**src/rtl/serial_adder.sv**
```systemverilog
// Digit-serial unsigned adder: WIDTH-bit a + b + cin, DIGIT bits per clock, LSB digit first.
// Optional SERIAL_ADDER_SUB_EN adds a 'sub' input selecting a + ~b + cin.
module serial_adder #(
    parameter int unsigned WIDTH = 8,
    parameter int unsigned DIGIT = 1
) (
    input  logic             clk,
    input  logic             rst,
    input  logic             start,
    input  logic [WIDTH-1:0] a,
    input  logic [WIDTH-1:0] b,
    input  logic             cin,
`ifdef SERIAL_ADDER_SUB_EN
    input  logic             sub,
`endif
    output logic             busy,
    output logic             done,
    output logic [WIDTH-1:0] sum,
    output logic             cout
);

    localparam int unsigned DIGIT_NZ = (DIGIT == 0) ? 1 : DIGIT;
    localparam int unsigned STEPS    = WIDTH / DIGIT_NZ;
    localparam int unsigned CW       = (STEPS > 1) ? $clog2(STEPS) : 1;
    localparam int unsigned DW       = DIGIT_NZ + 1;

    generate
        if (WIDTH < 1 || DIGIT < 1 || (WIDTH % DIGIT_NZ) != 0) begin : g_bad_cfg
            $error("serial_adder: DIGIT must be >= 1 and divide WIDTH (WIDTH=%0d DIGIT=%0d)",
                   WIDTH, DIGIT);
        end
    endgenerate

    typedef enum logic [1:0] {
        IDLE = 2'd0,
        RUN  = 2'd1,
        DONE = 2'd2
    } state_t;

    state_t           state_q, state_d;
    logic [WIDTH-1:0] a_q, a_d;
    logic [WIDTH-1:0] b_q, b_d;
    logic [WIDTH-1:0] res_q, res_d;
    logic             carry_q, carry_d;
    logic [CW-1:0]    cnt_q, cnt_d;
    logic             busy_d, done_d, cout_d;
    logic [WIDTH-1:0] sum_d;

    logic [DW-1:0]    dsum;
    logic [WIDTH-1:0] res_shift;
    logic [WIDTH-1:0] b_in;

    // One digit of the ripple: low DIGIT bits of both operands plus the linking carry
    always_comb begin
        dsum      = DW'(a_q[DIGIT_NZ-1:0]) + DW'(b_q[DIGIT_NZ-1:0]) + DW'(carry_q);
        res_shift = WIDTH'({dsum[DIGIT_NZ-1:0], res_q} >> DIGIT_NZ);
    end

`ifdef SERIAL_ADDER_SUB_EN
    // Subtraction folds into the captured B operand so the digit adder stays unchanged
    always_comb begin
        b_in = sub ? ~b : b;
    end
`else
    always_comb begin
        b_in = b;
    end
`endif

    // Next-state, datapath and registered-output logic
    always_comb begin
        state_d = state_q;
        a_d     = a_q;
        b_d     = b_q;
        res_d   = res_q;
        carry_d = carry_q;
        cnt_d   = cnt_q;
        sum_d   = sum;
        cout_d  = cout;

        case (state_q)
            IDLE, DONE: begin
                if (start) begin
                    a_d     = a;
                    b_d     = b_in;
                    carry_d = cin;
                    res_d   = '0;
                    cnt_d   = '0;
                    state_d = RUN;
                end else begin
                    state_d = IDLE;
                end
            end
            RUN: begin
                a_d     = a_q >> DIGIT_NZ;
                b_d     = b_q >> DIGIT_NZ;
                res_d   = res_shift;
                carry_d = dsum[DIGIT_NZ];
                cnt_d   = cnt_q + CW'(1);
                if (cnt_q == CW'(STEPS - 1)) begin
                    state_d = DONE;
                    sum_d   = res_shift;
                    cout_d  = dsum[DIGIT_NZ];
                end
            end
            default: begin
                state_d = IDLE;
            end
        endcase

        busy_d = (state_d == RUN);
        done_d = (state_d == DONE);
    end

    always_ff @(posedge clk) begin
        if (rst) begin
            state_q <= IDLE;
            a_q     <= '0;
            b_q     <= '0;
            res_q   <= '0;
            carry_q <= 1'b0;
            cnt_q   <= '0;
            busy    <= 1'b0;
            done    <= 1'b0;
            sum     <= '0;
            cout    <= 1'b0;
        end else begin
            state_q <= state_d;
            a_q     <= a_d;
            b_q     <= b_d;
            res_q   <= res_d;
            carry_q <= carry_d;
            cnt_q   <= cnt_d;
            busy    <= busy_d;
            done    <= done_d;
            sum     <= sum_d;
            cout    <= cout_d;
        end
    end

endmodule
```
**config.mk**
```make
export PLATFORM = asap7
export DESIGN_NAME = serial_adder
export DESIGN_NICKNAME = d
export VERILOG_FILES = /design/src/rtl/serial_adder.sv
export SDC_FILE = /design/constraint.sdc
export NUM_CORES = 1
export LEC_CHECK = 0
export BUFFER_PORTS_ARGS = -buffer_cell BUFx2_ASAP7_75t_R
export CAP_MARGIN = 20
export CORE_ASPECT_RATIO = 1.25
export CORE_UTILIZATION = 46
export CORNER = TC
export CTS_BUF_LIST = BUFx8_ASAP7_75t_R
export DETAILED_ROUTE_END_ITERATION = 8
export MAX_ROUTING_LAYER = M5
export PLACE_DENSITY = 0.68
export SYNTH_ARGS = -nofsm -noshare
export SYNTH_HDL_FRONTEND = slang
export SYNTH_SLANG_ARGS = --single-unit
```
**constraint.sdc**
```tcl
# times in ps, capacitances in fF
create_clock -name clk -period 265 [get_ports clk]
set_clock_uncertainty 5 [all_clocks]
set_input_delay 13.25 -clock clk [delete_from_list [all_inputs] [get_ports clk]]
set_output_delay 13.25 -clock clk [all_outputs]
set_load 1 [all_outputs]
```
Word level (Yosys, flattened, before mapping)
Cells that the tools add are included.
{ "totals": {"ff_bits": 41, "inputBits": 20} }
{ "classes": {"add_sub_neg": 3, "eq_ne": 6, "muxes": 13, "reduce_logical": 5} }
{ "ops": {"columns": ["operator", "count"], "rows": [
  ["8-bit case mux with 2 select lines", 3],
  ["8-bit 2-to-1 mux", 3],
  ["3-bit case mux with 2 select lines", 1],
  ["2-bit by 1-bit == test with 1-bit output, second input constant", 2],
  ["2-bit == test, second input constant", 2],
  ["2-bit case mux with 2 select lines", 1],
  ["2-bit AND reduction", 2],
  ["3-bit by 1-bit adder with 3-bit output, second input constant", 1],
  ["3-bit == test, second input constant", 1],
  ["3-bit 2-to-1 mux", 1],
  ["1-bit by 1-bit adder with 2-bit output", 1],
  ["2-bit by 1-bit adder with 2-bit output", 1],
  ["2-bit zero test", 1],
  ["1-bit 2-to-1 mux", 2],
  ["2-bit 2-to-1 mux", 1],
  ["2-bit != test, second input constant", 1],
  ["1-bit case mux with 2 select lines", 1],
  ["2-bit nonzero test", 1],
  ["2-bit OR reduction", 1]
]} }

Logic depth before layout (Yosys ltp)
Gate-level depths: netlist (run 1).
{ "logic_depth": {"depth_word": 4, "ltp_mapped": 5, "mapped_depth_nobuf": 5} }

Worst setup path before layout (run 1)
Ideal clock, no wire load.
{ "synth_timing": {"kind": "reg2reg", "startpoint": "reg, netlist name done", "endpoint": "reg sum[2]", "setup_ps": 21.4, "t_arrival_ps": 173.7, "setup_slack_ps": 64.9, "stages_incl_launch_ff": 5, "path_buffers": 1, "period_less_slack_ps": 200.1, "cell_sequence": "DFFHQNx1 -> INVx2 -> OR5x1 -> BUFx6f -> AOI211x1"} }
{ "synth_lines": {"columns": ["item", "line", "text"], "rows": [
  ["to (signal assigned)", "136", "sum <= sum_d;"],
  ["to (decl)", "18", "output logic [WIDTH-1:0] sum,"]
]} }

==> results of run 1 <==
[cell families after synthesis]
group	after synthesis
adders and majority gates	1
AOI/OAI and AO/OA	81
DFF	38
buffers and inverters	61
and+or+nand+nor	28
[routing by layer]
| layer | vias up | part of all wire (%) | GRT usage, % |
|---|---|---|---|
| M1 | 797 | - | - |
| M2 | 1047 | 41 | 14.27 |
| M3 | 82 | 49 | 12.72 |
| M4 | 25 | 5.7 | 1.990 |
| M5 | 0 | 4.4 | 2.922 |
| M6 | 0 | 0 | - |
| M7 | - | 0 | - |
[stage by stage]
step           setup slack [ps]  cell area [µm²]  utilization [%]  power, µW  std cells
2_1_floorplan             64.87            27.35                -      226.4        209
3_3_place_gp              32.86            30.18            52.58      233.9        286
3_5_place_dp              30.83            30.18            52.58      233.9        286
4_1_cts                   8.825            31.52            54.91      371.3        296
5_1_grt                   8.727            31.54            54.94      378.9        296
6_report                  16.26            31.54            54.94      369.8        296
[registers in the layout (all words and copies together) (netlist names)]
register and count:
a_q 8, b_q 8, carry_q 1, cnt_q 3, cout 1, done 1
res_q 7, state_q 1, sum 8
[layout make-up]
cell class                 instances  area, µm²
fill                             322      25.86
sequential                        38      11.10
inverter                          40      1.779
clock buffer                       6      1.050
clock inverter                     2     0.1458
timing repair buffer              38      2.974
tap                               62      1.808
multi-input combinational        110      12.68
[path summary, 6_finish.rpt]
kind                            startpoint  endpoint  slack, ps
worst max register to register  state_q[0]    a_q[0]         35
worst min register to register      sum[1]    sum[1]         53
worst max-delay path            state_q[0]      busy         16
worst min-delay path                  a[6]    a_q[6]          2
[Yosys cell counts (all sizes together)]
library cell,number
NAND2,1
DFFHQN,38
OR3,1
INV,40
OA31,1
BUF,21
AND3,10
OR5,1
OA211,26
AO21,2
OR4,1
NOR3,1
NOR2,1
AOI21,2
AO32,15
FA,1
AND4,11
AOI211,9
AND2,1
OA21,26
[worst register-to-register path, delay by kind of cell (launching register included)]
kind	cells	stage delay (ps)
AO/OA/AOI/OAI	2	59
buffers and inverters	1	37
flip-flops	1	82
AND/OR/NAND/NOR	1	44
[power by group through the flow]
stage          sequential (µW)  combinational, µW  clock [µW]
4_1_cts                    183               46.3         142
2_1_floorplan              187               39.5           0
5_1_grt                    183               48.7         147
3_3_place_gp               188               45.8           0
6_report                   183               46.3         141
3_5_place_dp               188               45.7           0
[what timing repair did]
item / CTS / global route
hold endpoints to repair: 2 / 0
gates resized for setup: 0 / 1
setup endpoints to repair: 0 / 1
hold buffers: 2 / 0
==> results.txt, run 1 <==
----------------------------------------------------
[Run status]
  Run status ... finished, final reports clean

[STA]
  Fin crit period ... 248.7 ps
  Setup TNS ... 0 ps
  Hold_ws ... approximately 1.8 ps
  Setup violations, final ... 0
  Maximum operating frequency ... 4.020 GHz
  Unrepaired setup endpoints after global routing ... no
  Slew Limit Headroom ... approximately three fifths
  Final hold violations ... 0
  Slew at the pin closest to its max-slew limit ... 128.3 ps
  Fin. max-slew vios ... 0
  Final period utilization ... 93.86%

[Routing]
  Wire length on M3 ... 231 µm
  Routed Antenna Nets ... 0
  Average wire length per cell after detail routing ... 1.601 µm
  Vias/cell ... 6.591
  DRC marker count from the first detailed-route iteration ... 46
  Residual DRC ... 0
  Count of vias placed by the detailed router ... between 1500 and 2000
  Wire length reported by the detailed router ... 474 µm
  M2 wire length ... ~190 µm
  Number of search-and-repair iterations in the first detailed-routing pass ... 3
  M4 routed WL ... 27 µm

[Worst setup path]
  Buffers & Inverters on Critical Path ... 3
  Critical path launch point type ... flip-flop
  Worst endpoint required time ... 247 ps
  Critical-path cell with the highest stage delay ... DFFHQNx2_ASAP7_75t_R
  Cells traversed along the worst timing path ... INVx2 > BUFx6f > BUFx2
  Data arrival time of the worst path ... 230 ps
  Sort of element at the end of the critical path ... primary output
  Slowest stage delay, CP ... between 80 and 90 ps
  Type of the worst setup path ... flip-flop to primary output
  Stages on worst setup path ... 3
  CP delay by family, top ... buffers and inverters
  Maximum fanout count along the critical path ... 27
  FF-to-FF path depth ... 4

[Synth]
  Combined area of all synthesized cells ... ~27 µm²
  Top cell type by total area after synthesis ... DFFHQNx1_ASAP7_75t_R
  Complex-gate fraction of the synthesized area ... between 30% and 40%
  Number of nets produced by synthesis ... 230
  Synthesized area per cell ... 0.1309 µm²
  Area share of and/or/nand/nor cells after synthesis ... 10.39%
  Combinational family with the most area after synthesis ... compound AO/OA/AOI/OAI gates
  Main area contributors after synthesis ... DFFHQNx1_ASAP7_75t_R (41%), OA211x2_ASAP7_75t_R (11%), OA21x2_ASAP7_75t_R (9.7%), AO32x1_ASAP7_75t_R (6.4%), INVx1_ASAP7_75t_R (6.1%)
  Distinct cell type count of the synthesized netlist ... 23
  Arithmetic-cell share of the synthesized area counting full adders, half adders and majority gates ... 0.7463%
  XOR/XNOR Fraction of Synth Area ... 0%
  Synthesized instance count ... approximately 210
  Portion of synthesized cell area occupied by the leading cell type ... between 40% and 50%
  Ys Warns ... 1
  Part of the Yosys area used for sequential elements ... 40.51%
  Flop and latch count out of synthesis ... 38

[Power]
  Reg power frac ... 49.4%
  Worst vdd ir ... 2.401 mV
  Reported net switching power ... 88.07 µW
  Logic pwr share ... between 10% and 20%
  PD cells ... 11730 nW/µm²
  Leakage ... 0.02846 µW
  Share of total power consumed by net switching ... 23.82%
  Portion of total power attributed to the clock network ... 38.1%
  Internal power of the cells ... 281.7 µW

[Cells and area]
  Share of final-layout standard cells stronger than drive strength 1 ... 44.44%
  ANT cells ... 0
  Commonest cells after routing, fill and taps aside ... INVx1_ASAP7_75t_R (38), DFFHQNx1_ASAP7_75t_R (37), BUFx2_ASAP7_75t_R (32)
  Area grow syn2layout ... 15.30%
  Post-layout net count ... 254
  Leading cell type in the layout, fill and taps excluded ... INVx1_ASAP7_75t_R

[Global route]
  GRT Residual Overflow ... 0
  Total GRT Usage ... 8.512%
  Vias in the first global route ... ~1900
  First-pass GRT wire length ... 798 µm
  Pin count of the biggest net entering global routing ... 36

[Floorplanning]
  Die Width ... 8.897 µm
  Die area ... 94.50 µm²
  Core area ... 57.40 µm²
  Starting density of the core ... 47.65%
  Ports ... 31
  Overall die height ... approximately 11 µm
  Count of standard-cell rows ... 31

[Min path]
  Type of the worst min-delay path ... input port to flip-flop
  Cell depth of the worst min-delay path ... 3

[Clock tree]
  CTS tree ... done
  Longest Clk Path Bufs ... 2
  Root cell of the clock tree ... BUFx8_ASAP7_75t_R
  Clk Latency, worst-skew pair ... 48 ps
  Num Clock Sinks ... 38
  CTS H-tree depth ... 2
  TritonCTS buffer count ... 5
  Setup Buffers After CTS ... 0
  Clock-pin transition on the worst setup and hold timing paths ... ~16 ps

[Place]
  Number of port buffers ... 30
  Final Wtd Congestion ... 0.4995
  Sum of net half-perimeters after detailed placement ... 305.2 µm

[Job]
  Total of max-cap violations ... 0

----------------------------------------------------
Note: power is estimated with default switching activity, not from simulation.
==> inputs of run 2 (changes only) <==
--- a/config.mk
+++ b/config.mk
@@ -5,15 +5,15 @@
 export SDC_FILE = /design/constraint.sdc
 export NUM_CORES = 1
 export LEC_CHECK = 0
+export ABC_AREA = 1
 export BUFFER_PORTS_ARGS = -buffer_cell BUFx2_ASAP7_75t_R
 export CAP_MARGIN = 20
 export CORE_ASPECT_RATIO = 1.25
-export CORE_UTILIZATION = 46
+export CORE_UTILIZATION = 40
 export CORNER = TC
 export CTS_BUF_LIST = BUFx8_ASAP7_75t_R
 export DETAILED_ROUTE_END_ITERATION = 8
 export MAX_ROUTING_LAYER = M5
-export PLACE_DENSITY = 0.68
 export SYNTH_ARGS = -nofsm -noshare
 export SYNTH_HDL_FRONTEND = slang
 export SYNTH_SLANG_ARGS = --single-unit
==> run 2 against run 1 <==
Final cell count rose by 18%. Design area rose by 19%. Die area increased by 24%. Highest routed layer unchanged. Synthesized cell count increased by 3.3%. Clock power rose by 13%. First-iteration DRC count shrank 70%. Count of clock-buffer cells in the layout is 2 higher. Global-route usage decreased by 1.2 points. Critical path depth increased by 2. Maximum frequency is 16% higher. Flip-flop and latch count stayed put. Area after synthesis rose by 13%.
==> results.txt, run 2 <==
----------------------------------------------------
[Synth]
  Proportion of register bits with asynchronous set or reset after synthesis ... 0% (unchanged)
  Top cell type by total area after synthesis ... DFFHQNx1_ASAP7_75t_R
  Combined area of all synthesized cells ... 30.95 µm² (+13%)
  Ys Warns ... 1 (unchanged)
  Post-synth top flop ... DFFHQNx1_ASAP7_75t_R
  Number of nets produced by synthesis ... 237 (+3.0%)
  Synthesized instance count ... 216 (+3.3%)
  Flop and latch count out of synthesis ... 38 (unchanged)
  Distinct cell type count of the synthesized netlist ... 22 (-4.3%)
  Portion of synthesized cell area occupied by the leading cell type ... 35.80% (-4.7 points)
  Synthesized area per cell ... 0.1433 µm² (+9.5%)
  Most common cell in the synthesized netlist ... INVx1_ASAP7_75t_R
  Part of the Yosys area used for sequential elements ... 35.80% (-4.7 points)
  Main area contributors after synthesis ... DFFHQNx1_ASAP7_75t_R (36%), NAND3x1_ASAP7_75t_R (18%), AOI21x1_ASAP7_75t_R (14%), AOI22x1_ASAP7_75t_R (7.1%), INVx1_ASAP7_75t_R (5.7%)
  Top cells by instance count after synthesis ... INVx1_ASAP7_75t_R (40), DFFHQNx1_ASAP7_75t_R (38), AOI21x1_ASAP7_75t_R (37)

[Run status]
  Run status ... finished, final reports clean

[Power]
  PD cells ... 11050 nW/µm² (-5.8%)
  Worst vdd ir ... 3.767 mV (+57%)
  Leakage ... 0.02999 µW (+5.4%)

[Worst setup path]
  Type of the worst setup path ... flip-flop to flip-flop
  Data arrival time of the worst path ... 243 ps (+12 ps)
  Sort of element at the end of the critical path ... flip-flop
  Critical path launch point type ... flip-flop
  Maximum fanout count along the critical path ... 9 (-67%)
  Worst endpoint required time ... 293 ps (+46 ps)

[Global route]
  Pin count of the biggest net entering global routing ... 34 (-5.6%)
  Vias in the first global route ... 1940 (+2.7%)
  GRT Residual Overflow ... 0 (unchanged)
  First-pass GRT wire length ... 842 µm (+5.5%)
  Total GRT Usage ... 7.265% (-1.2 points)

[Routing]
  DRC marker count from the first detailed-route iteration ... 14 (-70%)
  Routed Antenna Nets ... 0 (unchanged)
  Wire length reported by the detailed router ... 483 µm (+1.9%)
  Residual DRC ... 0 (unchanged)
  Number of search-and-repair iterations in the first detailed-routing pass ... 2 (-1)
  Vias/cell ... 5.408 (-18%)
  Count of vias placed by the detailed router ... 1882 (-3.5%)
  Average wire length per cell after detail routing ... 1.388 µm (-13%)

[STA]
  Slew at the pin closest to its max-slew limit ... 99.40 ps (-28.90 ps)
  Setup TNS ... 0 ps (unchanged)
  Fin. max-slew vios ... 0 (unchanged)
  Fin crit period ... 214.6 ps (-34.09 ps)
  Final hold violations ... 0 (unchanged)
  Unrepaired setup endpoints after global routing ... no
  Setup violations, final ... 0 (unchanged)
  Worst Slack Setup Final ... 50.35 ps (+34.09 ps)
  Maximum operating frequency ... 4.659 GHz (+16%)
  Slew Limit Headroom ... 68.94% (+9.0 points)
  Final period utilization ... 81.00% (-13 points)

[Place]
  Final Wtd Congestion ... 0.5047 (+1.0%)
  Setup Slack @ Placement ... 51.25 ps (+20.42 ps)
  Sum of net half-perimeters after detailed placement ... 331.8 µm (+8.7%)
  Inst Count DP ... 309 (+8.0%)
  Number of port buffers ... 30 (unchanged)

[Clock tree]
  TritonCTS buffer count ... 5 (unchanged)
  CTS H-tree depth ... 2 (unchanged)
  Clock-pin transition on the worst setup and hold timing paths ... 15 ps (about the same)
  Setup Buffers After CTS ... 0 (unchanged)
  CTS tree ... done
  CTS-repair resized insts ... 0 (unchanged)
  Longest Clk Path Bufs ... 2 (unchanged)
  Clk Latency, worst-skew pair ... 47 ps (about the same)
  Root cell of the clock tree ... BUFx8_ASAP7_75t_R
  Num Clock Sinks ... 38 (unchanged)

[Min path]
  Type of the worst min-delay path ... input port to flip-flop

[Cells and area]
  Final core utilization ... 49.43% (-5.5 points)
  Registers with the highest flip-flop counts ... a_q x8, b_q x8, sum x8
  Post-Layout Cell Count ... 348 (+18%)
  Leading cell type in the layout, fill and taps excluded ... BUFx2_ASAP7_75t_R
  Post-layout net count ... 296 (+17%)
  Commonest cells after routing, fill and taps aside ... BUFx2_ASAP7_75t_R (61), INVx1_ASAP7_75t_R (40), DFFHQNx1_ASAP7_75t_R (38)
  ANT cells ... 0 (unchanged)
  Share of final-layout standard cells stronger than drive strength 1 ... 31.16% (-13 points)
  Area grow syn2layout ... 21.53%

[Floorplanning]
  Core area ... 76.11 µm² (+33%)
  Die Width ... 9.868 µm (+11%)
  Starting density of the core ... 40.67% (-7.0 points)
  Ports ... 31 (unchanged)
  Overall die height ... 11.84 µm (+11%)
  Die area ... 116.8 µm² (+24%)
  Count of standard-cell rows ... 36 (+16%)

[Job]
  Total of max-cap violations ... 0 (unchanged)

----------------------------------------------------
[run 2: kinds of logic (layout without fill, tap and decap cells)]
family,Yosys count,in the layout,synth area share (%)
buf+inv,59,119,13.05
flops,38,38,35.80
compound gates,65,65,25.67
fa+ha+maj,1,1,0.6594
simple gates,53,53,24.82
[run 2: power breakdown]
group	internal (µW)	switching [µW]	leakage (µW)
logic	25.8	47.1	0.0197
clock network	102	58.1	0.00191
registers	179	3.63	0.00842
total	307	109	0.0300
[run 2: cell type report]
cell class                 instances  area [µm²]
clock buffer                       8       1.400
fill                             414       38.49
tap                               72       2.100
inverter                          43       1.968
timing repair buffer              68       5.234
sequential                        38       11.08
multi-input combinational        119       15.83
[run 2: critical path, cell delays in order, from the launching register on]
cell	delay, ps
DFFHQNx1_ASAP7_75t_R	78
INVx4_ASAP7_75t_R	15
NAND2x2_ASAP7_75t_R	26
BUFx3_ASAP7_75t_R	43
NAND3x1_ASAP7_75t_R	17
AOI21x1_ASAP7_75t_R	14
[run 2: path summary, 6_finish.rpt]
check | endpoint | slack, ps | cells after the start | from
worst max register to register | b_q[4] | 50 | 5 | state_q[0]
worst min register to register | sum[6] | 58 | 3 | sum[6]
worst max-delay path | b_q[4] | 50 | 5 | state_q[0]
worst min-delay path | carry_q | 0.9 | 4 | cin
[run 2: repair_timing]
action / 4_1_cts / 5_1_grt
endpoints found under the hold margin: 17 / 1
hold buffers: 30 / 1
endpoints found under the setup margin: 0 / 0
[run 2: per-stage QoR]
step | hold slack, ps | instance area, µm² | total power (µW)
detailed placement | 33.25 | 33.96 | 254.2
global placement | 33.13 | 33.96 | 254.1
finish | 0.9259 | 37.62 | 415.7
global route | 0.01140 | 37.62 | 427.7
CTS | 0.1588 | 37.54 | 418.3
floorplan | 14.58 | 30.95 | 250.1
[run 2: per-layer routing]
layer / GRT usage (%) / wire [µm]
M4: 1.697 / 19
M7: - / 0
M6: - / 0
M3: 11.72 / 242
M5: 2.255 / 21
M2: 11.43 / 199
